### config.mk
export PLATFORM = asap7
export DESIGN_NAME = truth_table_sequencer
export DESIGN_NICKNAME = d
export VERILOG_FILES = /design/src/rtl/truth_table_sequencer_pkg.sv /design/src/rtl/truth_table_sequencer_settle_timer.sv /design/src/rtl/truth_table_sequencer.sv
export SDC_FILE = /design/constraint.sdc
export NUM_CORES = 1
export LEC_CHECK = 0
export ABC_AREA = 1
export BUFFER_PORTS_ARGS = -buffer_cell BUFx3_ASAP7_75t_R
export CORE_MARGIN = 2
export CORE_UTILIZATION = 62
export CORNER = WC
export DETAILED_ROUTE_END_ITERATION = 16
export MAX_ROUTING_LAYER = M5
export PLACE_DENSITY = 0.95
export SLEW_MARGIN = 10
export SYNTH_ARGS = -nofsm -noshare
export SYNTH_HDL_FRONTEND = slang
export SYNTH_SLANG_ARGS = --single-unit
### constraint.sdc
# times in ps, capacitances in fF
create_clock -name clk -period 1160 [get_ports clk]
set_input_delay 58 -clock clk [delete_from_list [all_inputs] [get_ports clk]]
set_output_delay 58 -clock clk [all_outputs]
set_load 5 [all_outputs]
### src/rtl/truth_table_sequencer_pkg.sv
// Shared constants and FSM state encoding for the truth-table sequencer.
// States are plain logic constants so legacy tools without enum support can consume them.
package truth_table_sequencer_pkg;

    localparam int unsigned VEC_COUNT = 16;
    localparam int unsigned IDX_W     = 4;
    localparam int unsigned CNT_W     = 5;

    typedef logic [1:0] state_t;

    localparam state_t StIdle   = 2'd0;
    localparam state_t StSettle = 2'd1;
    localparam state_t StSample = 2'd2;
    localparam state_t StDone   = 2'd3;

endpackage

### src/rtl/truth_table_sequencer_settle_timer.sv
// settle_timer: 4-bit loadable down-counter with a zero flag.
// The counter parks at zero; a load always wins over the decrement.
module settle_timer (
    input  logic       clk,
    input  logic       rst_n,
    input  logic       load,
    input  logic [3:0] load_val,
    output logic       zero
);

    logic [3:0] cnt_q;
    logic [3:0] cnt_d;

    always_comb begin
        cnt_d = cnt_q;
        if (load) begin
            cnt_d = load_val;
        end else if (cnt_q != 4'd0) begin
            cnt_d = cnt_q - 4'd1;
        end
    end

    always_ff @(posedge clk) begin
        if (!rst_n) begin
            cnt_q <= 4'd0;
        end else begin
            cnt_q <= cnt_d;
        end
    end

    assign zero = (cnt_q == 4'd0);

endmodule

### src/rtl/truth_table_sequencer.sv
// Sweeps a 4-input function unit through all 16 vectors, samples f after a settle
// delay and compares against a latched golden truth table.
module truth_table_sequencer
    import truth_table_sequencer_pkg::*;
#(
    parameter int unsigned SETTLE_CYCLES = 2
) (
    input  logic        clk,
    input  logic        rst_n,
    input  logic        start,
    input  logic        abort,
    input  logic [15:0] expected,
    input  logic        f,
    output logic        a,
    output logic        b,
    output logic        c,
    output logic        d,
    output logic        busy,
    output logic        done,
    output logic        pass,
    output logic [15:0] result,
    output logic [4:0]  err_cnt,
    output logic [3:0]  first_fail,
    output logic        fail_valid
);

    // The timer counts down to zero inclusive, so it is loaded with one less than the wait.
    localparam logic [3:0] SettleLoad = (SETTLE_CYCLES == 0) ? 4'd0 : 4'(SETTLE_CYCLES - 1);
    localparam state_t     NextVecSt  = (SETTLE_CYCLES == 0) ? StSample : StSettle;

    state_t             state_q, state_d;
    logic [IDX_W-1:0]   idx_q, idx_d;
    logic [15:0]        exp_q, exp_d;
    logic [15:0]        result_q, result_d;
    logic [CNT_W-1:0]   err_q, err_d;
    logic [IDX_W-1:0]   first_fail_q, first_fail_d;
    logic               fail_valid_q, fail_valid_d;
    logic               pass_q, pass_d;
    logic               done_q, done_d;

    logic               timer_load;
    logic               timer_zero;

    settle_timer u_settle_timer (
        .clk      (clk),
        .rst_n    (rst_n),
        .load     (timer_load),
        .load_val (SettleLoad),
        .zero     (timer_zero)
    );

    always_comb begin
        state_d      = state_q;
        idx_d        = idx_q;
        exp_d        = exp_q;
        result_d     = result_q;
        err_d        = err_q;
        first_fail_d = first_fail_q;
        fail_valid_d = fail_valid_q;
        pass_d       = pass_q;
        done_d       = 1'b0;
        timer_load   = 1'b0;

        case (state_q)
            StIdle: begin
                if (start && !abort) begin
                    exp_d        = expected;
                    result_d     = 16'd0;
                    err_d        = '0;
                    first_fail_d = '0;
                    fail_valid_d = 1'b0;
                    pass_d       = 1'b0;
                    idx_d        = '0;
                    state_d      = NextVecSt;
                    timer_load   = 1'b1;
                end
            end

            StSettle: begin
                if (abort) begin
                    state_d = StIdle;
                    idx_d   = '0;
                    pass_d  = 1'b0;
                end else if (timer_zero) begin
                    state_d = StSample;
                end
            end

            StSample: begin
                if (abort) begin
                    state_d = StIdle;
                    idx_d   = '0;
                    pass_d  = 1'b0;
                end else begin
                    result_d[idx_q] = f;
                    if (f != exp_q[idx_q]) begin
                        if (err_q != CNT_W'(VEC_COUNT)) begin
                            err_d = err_q + CNT_W'(1);
                        end
                        if (!fail_valid_q) begin
                            first_fail_d = idx_q;
                            fail_valid_d = 1'b1;
                        end
                    end
                    if (idx_q == IDX_W'(VEC_COUNT - 1)) begin
                        state_d = StDone;
                        idx_d   = '0;
                    end else begin
                        state_d    = NextVecSt;
                        idx_d      = idx_q + IDX_W'(1);
                        timer_load = 1'b1;
                    end
                end
            end

            StDone: begin
                // done and pass register on the exit edge, landing 16*(SETTLE_CYCLES+1)+1
                // edges after the accepting edge.
                done_d  = 1'b1;
                pass_d  = (err_q == '0);
                state_d = StIdle;
            end

            default: begin
                state_d = StIdle;
                idx_d   = '0;
            end
        endcase
    end

    always_ff @(posedge clk) begin
        if (!rst_n) begin
            state_q      <= StIdle;
            idx_q        <= '0;
            exp_q        <= 16'd0;
            result_q     <= 16'd0;
            err_q        <= '0;
            first_fail_q <= '0;
            fail_valid_q <= 1'b0;
            pass_q       <= 1'b0;
            done_q       <= 1'b0;
        end else begin
            state_q      <= state_d;
            idx_q        <= idx_d;
            exp_q        <= exp_d;
            result_q     <= result_d;
            err_q        <= err_d;
            first_fail_q <= first_fail_d;
            fail_valid_q <= fail_valid_d;
            pass_q       <= pass_d;
            done_q       <= done_d;
        end
    end

    assign a          = idx_q[3];
    assign b          = idx_q[2];
    assign c          = idx_q[1];
    assign d          = idx_q[0];
    assign busy       = (state_q == StSettle) || (state_q == StSample);
    assign done       = done_q;
    assign pass       = pass_q;
    assign result     = result_q;
    assign err_cnt    = err_q;
    assign first_fail = first_fail_q;
    assign fail_valid = fail_valid_q;

endmodule

==> summary.txt, run 1 <==
Status
  – Outcome: finished clean

CTS
  – CTS tree: done
  – Post-CTS Resized: 0
  – Clock latency on the worst-skew pair: ~87 ps
  – Clock buffer count from CTS: 5
  – Clk slew on worst S/H paths: 71 ps
  – Root buf cell: BUFx2
  – CTS Sinks: 54
  – Post-CTS Hold Buffers: 0
  – Max Root-Sink Buffers: 2
  – # Post-CTS Setup Buffers: 0
  – Htree depth: 2

Placed design
  – GPL Wtd Cong: 0.5865
  – Area post-placement: 50.32 sq um
  – IO buf count: 53
  – HPWL after DPL: 626.3 microns
  – Placed insts: 474

Routing
  – Detail-routed via count per cell: approximately 6.4
  – DR WL M4: 81 microns
  – Via Count: 3,168
  – Drt wl/cell: roughly 1.6 microns
  – Number of DRC markers in iteration 0: 69
  – Final antenna-violating net count: 0
  – Wire length on M2: 301 microns
  – Post-Route WL: slightly above 800 microns
  – M3 wire len: between 300 and 400 microns
  – Drt pass-1 iters: 4
  – # DRC: 0

Finish
  – Finished Layout Cells: between 400 and 500
  – Layout cell share with drive strength beyond 1: 35.09%
  – Ant diodes: 0
  – Synth-to-Final Area Change: 10.08%
  – Nets@finish: 456
  – Final instance area: 52.24 sq um

Yosys
  – Yosys cell types: 32
  – Post-synth top area cell: DFFHQNx1
  – Asr flop ratio synth: 0%
  – Ys Warns: 1
  – Synth Cell Area: 47.46 sq um
  – Area fraction of the dominant cell type after synthesis: 33.18%
  – FF+latch count, synth: 54
  – Syn avg cell area: 0.1198 sq um
  – Cell count after synthesis: 396
  – Count leader, synth: DFFHQNx1
  – Ys flop type: DFFHQNx1
  – Post-synthesis sequential area ratio: 33.18%
  – Syn nets: 417
  – Synth top cells by count: 54 x DFFHQNx1, 45 x NOR2x1, 43 x INVx1
  – Synth area leaders: DFFHQNx1 33%, NOR2x1 8.3%, AO21x1 7.0%

Setup path
  – Worst reg2reg endpoint: err_cnt[4]
  – Cell Chain, Critical Path: AND4x1 > INVx2 > NAND2x2 > INVx6 > AOI21x1 > NAND2x2 > AO21x2 > NOR2x2
  – Crit path buf inv count: 2
  – Top delay family on crit path: simple AND/OR/NAND/NOR gates
  – Critical-path top delay cell: DFFHQNx1
  – Worst setup SP type: flop
  – Crit path largest cell delay: 142 ps
  – R2R setup slack: between 500 and 600 ps
  – Reg2reg start: state_q[0]
  – Critical path type: reg2reg
  – FF-to-FF path depth: 8
  – Max FO, Critical Path: 33
  – Crit path DAT: 674 ps
  – Critical Path RT: 1234 ps
  – Endpoint type of the worst setup path: flop
  – Crit-path most repeated cell: NAND2x2

Global route
  – Grt M4 use: ~2.4%
  – GR Layer Usage M2: 13.17%
  – M3 Use GR: 11.84%
  – Vias in the first global route: roughly 2,900
  – First-pass GRT wire length: 1325 microns
  – Grt peak-use layer: M2
  – Largest net degree at the start of global routing: 44
  – Gr usage total: 7.767%
  – GRT Residual Overflow: 0

STA
  – Final period util: 51.75%
  – RSZ-0062 raised after global routing: false
  – # setup viols final: 0
  – Max-slew violations: 0
  – Fmax: 1666 MHz
  – Fin. Hold Viols: 0
  – Setup tns final: 0 ps
  – Crit path time final: 600.3 ps
  – Worst-Margin Slew: 217.6 ps
  – Setup Skew: 9.034 ps
  – Relative slew margins: 32.01%

Die
  – Full die area: 162.5 sq um
  – Core area: 72.77 sq um
  – Chip Height: approximately 13 microns
  – Die Span X: around 13 microns
  – I/O pins: 54
  – Rows: 31
  – Initial Utilization: 65.22%

Job
  – Max-cap violations: 0

Power and ir drop
  – Leakage: 706.0 nW
  – Max VDD drop: approximately 970 uV
  – Pwr Density: 2379 mW/mm^2

Min path
  – HP Class: in2reg
  – Hold Startpoint: expected[15]
  – Hold EP: exp_q[15]
  – Hold depth: 3
[area by class of cell]
type	instances	area, sq um
inverter	52	2.654
timing repair buffer	70	5.876
multi-input combinational	252	25.38
fill	350	20.53
sequential	54	15.76
tap	62	1.808
clock buffer	8	0.7582
[kinds of logic after synthesis]
kind of cell              Yosys count  share of synthesized area [%]
buffers and inverters              90                          13.33
and+or+nand+nor                   156                          32.17
DFF                                54                          33.18
xor gates and xnor gates            2                         0.6759
AOI/OAI and AO/OA                  94                          20.65
[routing by layer]
layer | up-vias | share of wire [%]
M1 | 1334 | -
M2 | 1652 | 37
M5 | 0 | 3.8
M6 | 0 | 0
M7 | - | 0
M3 | 150 | 49
M4 | 32 | 10
[placed cells by master, fill, tap and decap left out, drive strengths merged]
cell    Yosys  routed
AOI21      13      13
NOR2       54      54
AND3       15      15
XOR2        1       1
INV        52      52
AND4        2       2
XNOR2       1       1
AND2       28      28
OA211      17      17
AO21       39      39
BUF        38      78
OAI21      19      19
OA21        3       3
NAND3       7       7
DFFHQN     54      54
NAND2      33      33
OR3        17      17
AO32        3       3
[state kept, by name, summed over array words and instances, names as in the netlist]
signal / cells
first_fail: 4
done: 1
state_q: 2
fail_valid: 1
result: 16
idx_q: 4
u_settle_timer.cnt_q: 4
exp_q: 16
pass: 1
err_cnt: 5
[per-stage QoR]
stage | power [mW] | hold WS (ps) | util [%] | setup slack, ps
after global routing | 0.1283 | 24.44 | 71.79 | 538.8
after detailed placement | 0.1041 | 92.03 | 69.14 | 571.4
final | 0.1243 | 31.30 | 71.79 | 559.7
after floorplan | 0.1016 | 84.34 | - | 710.9
after CTS | 0.1237 | 3.993 | 70.19 | 565.5
after global placement | 0.1033 | 91.45 | 69.14 | 584.1
[worst min-delay path, cell delays in order]
cell     delay, ps
BUFx2           23
BUFx3           24
OA211x2         46
[power by group]
part | leakage, nW | total [mW] | internal, mW | switching, mW
Combinational | 553 | 0.0469 | 0.0210 | 0.0253
Sequential | 141 | 0.0562 | 0.0503 | 0.00569
Clock | 11.8 | 0.0212 | 0.00820 | 0.0130
Total | 706 | 0.124 | 0.0796 | 0.0440
[worst max path at each step]
stage | from | endpoint | slack (ps) | cells past startpoint
floorplan | idx_q[0] | err_cnt[4] | 711 | 12
global placement | state_q[0] | err_cnt[4] | 584 | 8
detailed placement | state_q[0] | err_cnt[4] | 571 | 8
CTS | state_q[0] | err_cnt[4] | 566 | 8
global route | state_q[0] | err_cnt[4] | 539 | 8
finish | state_q[0] | err_cnt[4] | 560 | 8
Power figures use the tool's default switching activity.
==> inputs of run 2 (changes only) <==
--- a/config.mk
+++ b/config.mk
@@ -8,11 +8,11 @@
 export ABC_AREA = 1
 export BUFFER_PORTS_ARGS = -buffer_cell BUFx3_ASAP7_75t_R
 export CORE_MARGIN = 2
-export CORE_UTILIZATION = 62
+export CORE_UTILIZATION = 52
 export CORNER = WC
 export DETAILED_ROUTE_END_ITERATION = 16
 export MAX_ROUTING_LAYER = M5
-export PLACE_DENSITY = 0.95
+export PLACE_DENSITY = 0.89
 export SLEW_MARGIN = 10
 export SYNTH_ARGS = -nofsm -noshare
 export SYNTH_HDL_FRONTEND = slang
==> constraint.sdc (replaced) <==
# times in ps, capacitances in fF
create_clock -name clk -period 525 [get_ports clk]
set_input_delay 26.25 -clock clk [delete_from_list [all_inputs] [get_ports clk]]
set_output_delay 26.25 -clock clk [all_outputs]
set_load 5 [all_outputs]
==> summary.txt, run 2 (synthesis results as in run 1) <==
Setup path
  – FF-to-FF path depth: 9
  – Worst setup SP type: flop
  – Crit path largest cell delay: between 100 and 150 ps
  – Max FO, Critical Path: 15
  – Critical path type: reg2reg
  – Endpoint type of the worst setup path: flop
  – Crit path DAT: 563 ps
  – Critical-path top delay cell: DFFHQNx1
  – Critical Path RT: 592 ps
  – Cell Chain, Critical Path: INVx3 > AND3x2 > INVx3 > NAND2x2 > INVx6 > AOI21x1 > NAND2x2 > AO21x2 > NOR2x2

STA
  – Worst setup margin: 29.20 ps
  – # setup viols final: 0
  – Worst-Margin Slew: 206.6 ps
  – Relative slew margins: 35.45%
  – Setup Skew: 9.329 ps
  – Setup tns final: 0 ps
  – Fmax: between 2000 and 2500 MHz
  – Max-slew violations: 0
  – Crit path time final: 495.8 ps
  – RSZ-0062 raised after global routing: false
  – Fin. Hold Viols: 0
  – Final period util: 94.44%

Finish
  – Commonest non-fill, non-tap cell in the layout: DFFHQNx1
  – Highest-count cells in the layout ignoring fill and taps: 54 x DFFHQNx1, 53 x BUFx3, 45 x NOR2x1, 43 x INVx1, 43 x BUFx2
  – Synth-to-Final Area Change: 13.46%
  – Layout cell share with drive strength beyond 1: 37.86%
  – Ant diodes: 0
  – Nets@finish: 478
  – Fillers: 449
  – Core Util, Final: between 60% and 70%

Status
  – Outcome: finished clean

Global route
  – Vias in the first global route: about 3,100
  – Gr usage total: 7.471%
  – Largest net degree at the start of global routing: 44
  – GRT Residual Overflow: 0
  – First-pass GRT wire length: between 1000 and 1500 microns

Routing
  – Post-Route WL: 855 microns
  – # DRC: 0
  – Drt wl/cell: 1.629 microns
  – Final antenna-violating net count: 0
  – Number of DRC markers in iteration 0: 72
  – Via Count: 3,190
  – Drt pass-1 iters: 3
  – Detail-routed via count per cell: approximately 6.1

Power and ir drop
  – Leakage: 725.8 nW
  – Max VDD drop: 1450 uV
  – Pwr Density: 5008 mW/mm^2

Placed design
  – HPWL after DPL: 653.1 microns
  – Pre-CTS setup slack: roughly 44 ps
  – IO buf count: 53
  – GPL Wtd Cong: 0.5754

CTS
  – # Post-CTS Setup Buffers: 0
  – Htree depth: 2
  – Clock buffer count from CTS: 5
  – CTS Sinks: between 50 and 60
  – Post-CTS Hold Buffers: 30
  – Clock latency on the worst-skew pair: roughly 86 ps
  – Max Root-Sink Buffers: 2
  – Post-CTS Resized: 0
  – CTS tree: done
  – Root buf cell: BUFx2
  – Clk slew on worst S/H paths: slightly above 70 ps

Die
  – Chip Height: 13.55 microns
  – Full die area: 183.7 sq um
  – Rows: 34
  – Initial Utilization: a little over half
  – I/O pins: 54
  – Die Span X: 13.55 microns
  – Core area: slightly below 90 sq um

Min path
  – HP Class: in2reg
  – Hold depth: 2

Job
  – Max-cap violations: 0
[run 2: cell type report]
class | instances | area, sq um | area share [%]
Clock buffer | 6 | 0.4811 | 0.8936
Sequential cell | 54 | 15.75 | 29.24
Clock inverter | 1 | 0.07290 | 0.1354
Tap cell | 68 | 1.983 | 3.683
Inverter | 52 | 2.654 | 4.928
Timing Repair Buffer | 92 | 7.523 | 13.97
Multi-Input combinational cell | 252 | 25.38 | 47.14
[run 2: critical path: cells and delay by family, from the launching register on]
| kind | cells | cell delay [ps] |
|---|---|---|
| AND/OR/NAND/NOR | 4 | 159 |
| flip-flops | 1 | 124 |
| buffers and inverters | 3 | 87 |
| AO/OA/AOI/OAI | 2 | 103 |
[run 2: final timing paths]
check | start | end | slack, ps
worst max-delay path | state_q[1] | err_cnt[4] | 29
worst min-delay path | rst_n | idx_q[2] | 9
worst max register to register | state_q[1] | err_cnt[4] | 29
worst min register to register | u_settle_timer.cnt_q[3] | u_settle_timer.cnt_q[3] | 91
[run 2: report_power, final]
group	internal, mW	switching [mW]	leakage [nW]	total [mW]
Combinational	0.0485	0.0599	578	0.109
Clock	0.0111	0.0285	7.66	0.0397
Sequential	0.111	0.00965	141	0.121
Total	0.171	0.0981	726	0.270
[run 2: layer usage]
layer / global-route usage (%) / part of all wire (%) / routed length [microns]
M7: - / 0 / 0
M6: - / 0 / 0
M5: 1.700 / 4.1 / 35
M4: 1.835 / 7.1 / 61
M3: 12.76 / 52 / 445
M2: 11.29 / 36 / 312
[run 2: metrics by stage]
step                hold slack, ps  total power [mW]  instances  cell area (sq um)
floorplan                    52.59            0.2237        396              47.46
finish                       8.690            0.2696        525              53.84
CTS                         0.1177            0.2695        523              53.70
detailed placement           80.28            0.2305        486              50.96
global route                 4.399            0.2780        525              53.84
global placement             79.98            0.2284        486              50.96
